## src/rtl/beta_regfile_mp.sv

```systemverilog
// Parametrised multi-read-port register file: hardwired zero register, self-clearing reset sweep with busy flag.
// Define REGFILE_BYPASS_EN to forward same-cycle write data to matching read ports.
module beta_regfile_mp #(
  parameter  int WIDTH    = 32,
  parameter  int DEPTH    = 32,
  parameter  int NUM_RD   = 2,
  parameter  int ZERO_REG = DEPTH - 1,
  localparam int AW       = $clog2(DEPTH)
) (
  input  logic                    clk,
  input  logic                    rst,
  input  logic [NUM_RD*AW-1:0]    ra,
  output logic [NUM_RD*WIDTH-1:0] rd,
  input  logic                    we,
  input  logic [AW-1:0]           wa,
  input  logic [WIDTH-1:0]        wd,
  output logic                    busy
);

  typedef enum logic {CLEAR, RUN} state_e;

  state_e           state_q, state_d;
  logic [AW-1:0]    idx_q, idx_d;
  logic             busy_q, busy_d;
  logic [WIDTH-1:0] mem_q [DEPTH];

  logic             mem_we;
  logic [AW-1:0]    mem_wa;
  logic [WIDTH-1:0] mem_wd;
  logic             wr_ok;

  // A legal architectural write: not the zero register and inside the populated range.
  assign wr_ok = we && (wa != AW'(ZERO_REG)) && (int'(wa) < DEPTH);

  always_comb begin
    state_d = state_q;
    idx_d   = idx_q;
    busy_d  = busy_q;
    mem_we  = 1'b0;
    mem_wa  = wa;
    mem_wd  = wd;
    case (state_q)
      CLEAR: begin
        mem_we = 1'b1;
        mem_wa = idx_q;
        mem_wd = '0;
        idx_d  = idx_q + 1'b1;
        busy_d = 1'b1;
        if (idx_q == AW'(DEPTH - 1)) begin
          state_d = RUN;
          idx_d   = '0;
          busy_d  = 1'b0;
        end
      end
      RUN: begin
        mem_we = wr_ok;
        busy_d = 1'b0;
      end
      default: begin
        state_d = CLEAR;
        idx_d   = '0;
        busy_d  = 1'b1;
      end
    endcase
    // Reset wins over both a sweep step and an in-flight write.
    if (rst) mem_we = 1'b0;
  end

  always_ff @(posedge clk) begin
    if (rst) begin
      state_q <= CLEAR;
      idx_q   <= '0;
      busy_q  <= 1'b1;
    end else begin
      state_q <= state_d;
      idx_q   <= idx_d;
      busy_q  <= busy_d;
    end
  end

  always_ff @(posedge clk) begin
    if (mem_we) mem_q[mem_wa] <= mem_wd;
  end

  for (genvar i = 0; i < NUM_RD; i++) begin : g_rd
    logic [AW-1:0]    a;
    logic [WIDTH-1:0] rd_i;

    assign a = ra[i*AW +: AW];

    always_comb begin
      rd_i = '0;
      if (!busy_q && (a != AW'(ZERO_REG)) && (int'(a) < DEPTH)) begin
`ifdef REGFILE_BYPASS_EN
        if (wr_ok && (wa == a)) rd_i = wd;
        else                    rd_i = mem_q[a];
`else
        rd_i = mem_q[a];
`endif
      end
    end

    assign rd[i*WIDTH +: WIDTH] = rd_i;
  end

  assign busy = busy_q;

endmodule

```

## config.mk

```make
export PLATFORM = ihp-sg13g2
export DESIGN_NAME = beta_regfile_mp
export DESIGN_NICKNAME = d
export VERILOG_FILES = /design/src/rtl/beta_regfile_mp.sv
export SDC_FILE = /design/constraint.sdc
export NUM_CORES = 1
export LEC_CHECK = 0
export BUFFER_PORTS_ARGS = -buffer_cell sg13g2_buf_2
export CORE_MARGIN = 20
export CORE_UTILIZATION = 57
export DETAILED_ROUTE_END_ITERATION = 8
export GPL_TIMING_DRIVEN = 1
export PLACE_DENSITY = 0.79
export SLEW_MARGIN = 20
export SYNTH_ARGS = -nofsm -noshare
export SYNTH_HDL_FRONTEND = slang
export SYNTH_SLANG_ARGS = --single-unit
```

## constraint.sdc

```tcl
create_clock -name clk -period 1.3 [get_ports clk]
set_input_delay 0.13 -clock clk [delete_from_list [all_inputs] [get_ports clk]]
set_output_delay 0.13 -clock clk [all_outputs]
set_load 0.005 [all_outputs]
```

==> flow_metrics.tcl, run 1 <==
set metrics [dict create \
    dp.cells 6877 \
    ys_seq_area_share_pct 47.5 \
    required_ns 1.17 \
    grt_max_degree 17 \
    fillers 5807 \
    slew_headroom_pct 75.8 \
    clk_pin_slew_ns 0.03 \
    die_area_um2 223000 \
    tns_ns -273.98 \
    grt_overflow 0 \
    finalHoldViolations 0 \
    p_leak_nw 4230 \
    crit_chain "mux4_1 > a221oi_1 > a221oi_1 > buf_4 > buf_8" \
    cts_sinks 1031 \
    p_switching_mw 13.8 \
    rows 113 \
    tightest_slew_ns 0.607 \
    nNetsFinal 7398 \
    violations "fanout limit, setup timing" \
    dr.pass1.iters 8 \
    track_usage_pct 18.8 \
    drc 0 \
    rsz0062_at_grt "true" \
    status "finished with violations" \
    routed_wl_mm 378 \
    detail-route-antenna-nets 0 \
    critical_path_arrival_ns 1.89 \
    swShare_pct 17.3 \
    place_congestion 0.558 \
    avgSynthCellArea_um2 20.9 \
    period_share_pct 155 \
    power.share.clock_pct 39.0 \
    mappedNetlistArea_um2 106000 \
    crit_path_frequent_cell "a221oi_1" \
    viasPerCell 8.08 \
    drv_cap 0 \
    setup_viol 1088 \
    io_pins 115 \
    grt_pass1_wl_mm 468 \
    pwr-share-seq_pct 54.2 \
    dp_hpwl_mm 215 \
    drv_fanout 1 \
    place_area_um2 122000 \
    fmax_mhz 496 \
    mostFrequentLayoutCells "o21ai_1 (1,078), tiehi (1,031), nand2_1 (757)" \
    combPwrFrac_pct 6.8 \
    fp.coreArea_um2 184000 \
    port_buffers 114 \
    vias 59400 \
    cts_made_buffers 178 \
    cts_buffer_depth 4 \
    slowest_delay_ns 0.51 \
    crit_path_end_kind "primary output" \
    worstHoldPathType "in2reg" \
    crit_slowest_cell "a221oi_1" \
    netlist_instances 5090 \
    ir_drop_uv 13900 \
    power.density_nw_per_um2 562 \
    htreeDepth 5 \
    drive_gt1_share_pct 28.6 \
    ys_warn_count 1 \
    crit_fanout 3 \
    dieHeight_um 472 \
    final_cells 7349 \
    worst_setup_path_start_kind "flop" \
    dieWidth_um 472 \
    grt_pass1_vias 51400 \
    slew_viol_final 0 \
    initial_core_util_pct 57.7 \
    finClkSkew_ns 0.0155 \
    antenna_found_initial 1 \
    yosys_register_bits 1031 \
    reg2regPathDepth 10 \
    power.internal_mw 66.1 \
    layout_commonest_cell "o21ai_1" \
    clk_latency_ns 0.43 \
    synth_cell_types 37 \
    layout_setup_ws_ns -0.718 \
    synthToLayoutAreaGrowth_pct 33.8 \
    cts_tree "built" \
    tap_cells 0 \
    criticalPathCategory "reg2out" \
    root_buffer "buf_16" \
    min_period_ns 2.02 \
    fin_area_um2 142000 \
    initialDrtViolationCount 8311 \
    dp_slack_ns -0.715 \
    min_delay_path_depth 4 \
    drt-wirelength-per-cell_um 51.4 \
]
## power groups by stage
stage / clock, mW / combinational, mW / sequential [mW]
2_1_floorplan: 0 / 3.06 / 43.6
3_3_place_gp: 0 / 4.42 / 43.6
3_5_place_dp: 0 / 4.49 / 43.6
4_1_cts: 30.0 / 4.81 / 43.3
5_1_grt: 31.8 / 5.53 / 43.3
6_report: 31.2 / 5.43 / 43.3
## state kept, by name, summed over array words and instances (netlist names)
signal   flops
busy         1
idx_q        5
mem_q     1024
state_q      1
## logic make-up (layout without fill, tap and decap cells)
kind of cell	count (synthesis)	count (layout)	synth area share, %
other	1	1032	0.00682
buffers and inverters	621	1849	10.4
flip-flops	1031	1031	47.5
multiplexers	618	618	18.1
XOR/XNOR	4	4	0.0546
AND/OR/NAND/NOR	1448	1448	11.6
AO/OA/AOI/OAI	1367	1367	12.4
## worst max-delay path, delay by kind of cell (launching register included)
family          cells  cell delay [ns]
compound gates      2             0.63
buf+inv             2             0.34
flops               1             0.26
mux                 1             0.25
## cells in the mapped netlist (all sizes together)
master / instances / area (µm²)
a21oi: 59 / 546
dfrbpq: 1031 / 50500
a22oi: 122 / 1320
nor3: 12 / 116
o21ai: 1078 / 9780
nand3b: 5 / 63.5
a221oi: 100 / 1450
nor2: 23 / 167
mux4: 402 / 15300
xnor2: 2 / 29.0
and3: 34 / 432
nand2: 1112 / 8980
a21o: 8 / 103
xor2: 2 / 29.0
nor4: 13 / 142
and2: 44 / 399
nand4: 48 / 523
or2: 11 / 99.8
nand2b: 40 / 379
nand3: 49 / 445
mux2: 216 / 3920
tiehi: 1 / 7.26
inv: 6 / 34.5
nor2b: 53 / 484
and4: 4 / 58.1
buf: 615 / 11000
## path summary, 6_finish.rpt
check	slack [ns]	from	end
max reg2reg	-0.49	state_q	mem_q[26][29]
min	0.07	wd[14]	mem_q[20][14]
max	-0.72	mem_q[15][8]	rd[8]
min reg2reg	0.29	mem_q[15][11]	mem_q[15][11]
## layout make-up
cell class | instances | area [µm²] | share of cell area (%)
diodes | 1 | 5.44 | 0.00383
clock buffers | 179 | 8120 | 5.71
clock inverters | 1 | 5.44 | 0.00383
inverters | 6 | 38.1 | 0.0268
multi-input cells | 3437 | 45400 | 31.9
flip-flops and latches | 1031 | 51100 | 35.9
tie cells | 1031 | 7480 | 5.26
repair buffers | 1663 | 30100 | 21.1
## layer usage
layer / up-vias / share of wire [%] / routed length [µm] / GRT usage (%)
Metal4: 407 / 20 / 74000 / 5.71
Metal3: 7348 / 37 / 140000 / 26.4
Metal2: 28500 / 42 / 160000 / 45.3
Metal5: - / 1.0 / 3780 / 0.303
Metal1: 23200 / - / - / -
## through the flow
stage,total power [mW],hold WS [ns],utilization [%]
after floorplan,46.6,0.265,-
after global placement,48.0,0.277,66.3
after detailed placement,48.1,0.282,66.3
after CTS,78.2,0.00300,75.1
after global routing,80.7,0.0137,77.2
final,80.0,0.0705,77.2
## timing repair
| item | 4_1_cts | 5_1_grt |
|---|---|---|
| gates resized for setup | 824 | 388 |
| hold buffers | 14 | 1 |
| endpoints found under the setup margin | 1082 | 1088 |
| hold endpoints to repair | 33 | 1 |
| pin swaps | 224 | 156 |
| setup buffers | 179 | 117 |
Note: power is estimated with default switching activity, not from simulation.
==> run 2: changes to the inputs <==
--- a/config.mk
+++ b/config.mk
@@ -6,7 +6,7 @@
 export NUM_CORES = 1
 export LEC_CHECK = 0
 export BUFFER_PORTS_ARGS = -buffer_cell sg13g2_buf_2
-export CORE_MARGIN = 20
+export CORE_ASPECT_RATIO = 1.25
 export CORE_UTILIZATION = 57
 export DETAILED_ROUTE_END_ITERATION = 8
 export GPL_TIMING_DRIVEN = 1
==> run 2 against run 1 <==
  * The flow still finishes with violations (fanout limit, setup timing)
  * Final area is 0.18% lower
  * Cell count increased by 0.68%
  * Critical endpoint is now rd[18]
  * Combinational power is 0.7% higher
  * Critical path type unchanged
  * Non-clock buffer count is 51 higher
  * First-iteration DRC count rose by 20%
  * Routed wire length grew 4.8%
==> flow_metrics.tcl, run 2 (same netlist as run 1, synthesis figures left out) <==
set metrics [dict create \
    critical_path_arrival_ns 1.72 \
    slew_viol_final 0 \
    place_congestion 0.544 \
    io_pins 115 \
    routed_wl_mm 396 \
    nNetsFinal 7449 \
    root_buffer "buf_16" \
    vias 62200 \
    tap_cells 0 \
    drive_gt1_share_pct 28.2 \
    synthToLayoutAreaGrowth_pct 33.5 \
    drv_fanout 1 \
    crit_path_end_kind "primary output" \
    initialDrtViolationCount 9991 \
    setup_viol 1088 \
    drt-metal2-wl_mm 159 \
    status "finished with violations" \
    min_period_ns 1.85 \
    hold_slack_ns 0.0674 \
    rows 127 \
    worst_setup_path_start_kind "flop" \
    slew_headroom_pct 84.1 \
    reg_top3 "mem_q x1024, idx_q x5" \
    dieHeight_um 518 \
    grt_pass1_vias 51300 \
    top_register "mem_q" \
    finalHoldViolations 0 \
    layout_setup_ws_ns -0.545 \
    required_ns 1.17 \
    grt_overflow 0 \
    grt_max_degree 17 \
    cts_made_buffers 178 \
    cts_buffer_depth 4 \
    crit_fanout 4 \
    track_usage_pct 18.8 \
    grt_use_metal4_pct 5.55 \
    detail-route-antenna-nets 0 \
    wl_metal4_mm 92.0 \
    period_share_pct 142 \
    grt_pass1_wl_mm 459 \
    finClkSkew_ns 0.0370 \
    dp_hpwl_mm 215 \
    antenna_found_initial 1 \
    p_total_mw 80.0 \
    drv_cap 0 \
    die_area_um2 218000 \
    layout_commonest_cell "o21ai_1" \
    clk_pin_slew_ns 0.03 \
    initial_core_util_pct 57.4 \
    worstHoldPathType "in2reg" \
    criticalPathCategory "reg2out" \
    fmax_mhz 542 \
    tightest_slew_ns 0.398 \
    htreeDepth 5 \
    power.density_nw_per_um2 564 \
    mostFrequentLayoutCells "o21ai_1 (1,078), tiehi (1,031), nand2_1 (785)" \
    rsz0062_at_grt "true" \
    ir_drop_uv 14000 \
    viasPerCell 8.40 \
    drt-wirelength-per-cell_um 53.5 \
    wl_metal3_mm 142 \
    cts_sinks 1031 \
    fp.coreArea_um2 185000 \
    use_metal3_pct 25.5 \
    dp.cells 6909 \
    grt_use_metal2_pct 46.5 \
    drc 0 \
    p_leak_nw 4370 \
    largest_reg_flops 1024 \
    clk_latency_ns 0.44 \
    cts_tree "built" \
    violations "fanout limit, setup timing" \
    final_cells 7399 \
    dr.pass1.iters 5 \
    dieWidth_um 421 \
    port_buffers 114 \
    top_usage_layer "Metal2" \
    diodes 0 \
]
run 2: changes by cell type in the layout (fill, tap and decap cells not counted), moves of 4 or more:
cell / delta
nand2_1: +28
buf_1: +5
dlygate4sd3_1: +9
dfrbpq_2: -28
dfrbpq_1: +28
buf_2: +7
buf_8: +11
and3_2: -4
and3_1: +4
nand2_2: -28
buf_16: -29
buf_4: +48
run 2: path summary, 6_finish.rpt:
check                                   start            end  slack [ns]  depth (start not counted)
worst max-delay path             mem_q[4][18]         rd[18]       -0.55                          7
worst min-delay path                    wd[4]   mem_q[25][4]        0.07                          4
worst max register to register        state_q   mem_q[0][15]       -0.47                         13
worst min register to register  mem_q[21][14]  mem_q[21][14]        0.29                          2
run 2: critical path: stages (launching register included):
cell,delay (ns)
dfrbpq_2,0.21
or2_1,0.12
o21ai_1,0.13
nor4_2,0.18
a21oi_1,0.13
a221oi_1,0.27
buf_2,0.17
buf_8,0.08
run 2: final cells by class:
cell class,instances,area [µm²]
clock buffers,179,8120
clock inverters,1,5.44
fillers,5486,43300
inverters,6,36.3
multi-input cells,3437,45400
flip-flops and latches,1031,51000
tie cells,1031,7480
repair buffers,1714,30000
run 2: layer usage:
metal	share of wire [%]	vias up
Metal3	36	8827
Metal4	23	516
Metal2	40	29500
Metal1	-	23300
Metal5	0.92	-
run 2: through the flow:
step / utilization (%) / setup TNS, ns / instance area [µm²] / setup slack, ns
2_1_floorplan: - / 0 / 114000 / 0.0337
3_3_place_gp: 66.8 / -111.25 / 124000 / -0.540
5_1_grt: 76.6 / -375.29 / 142000 / -0.767
3_5_place_dp: 66.8 / -168.13 / 124000 / -1.06
6_report: 76.6 / -280.72 / 142000 / -0.545
4_1_cts: 73.8 / -135.90 / 137000 / -0.571
run 2: what timing repair did:
action,in CTS,in global routing
setup endpoints to repair,1079,1088
pin swaps,211,186
endpoints found under the hold margin,62,24
gates resized for setup,536,447
setup buffers,169,132
hold buffers,18,6
run 2: power by group:
part,internal [mW],switching (mW)
sequential,43.2,0.116
clock,20.1,11.2
combinational,2.78,2.69
total,66.1,14.0
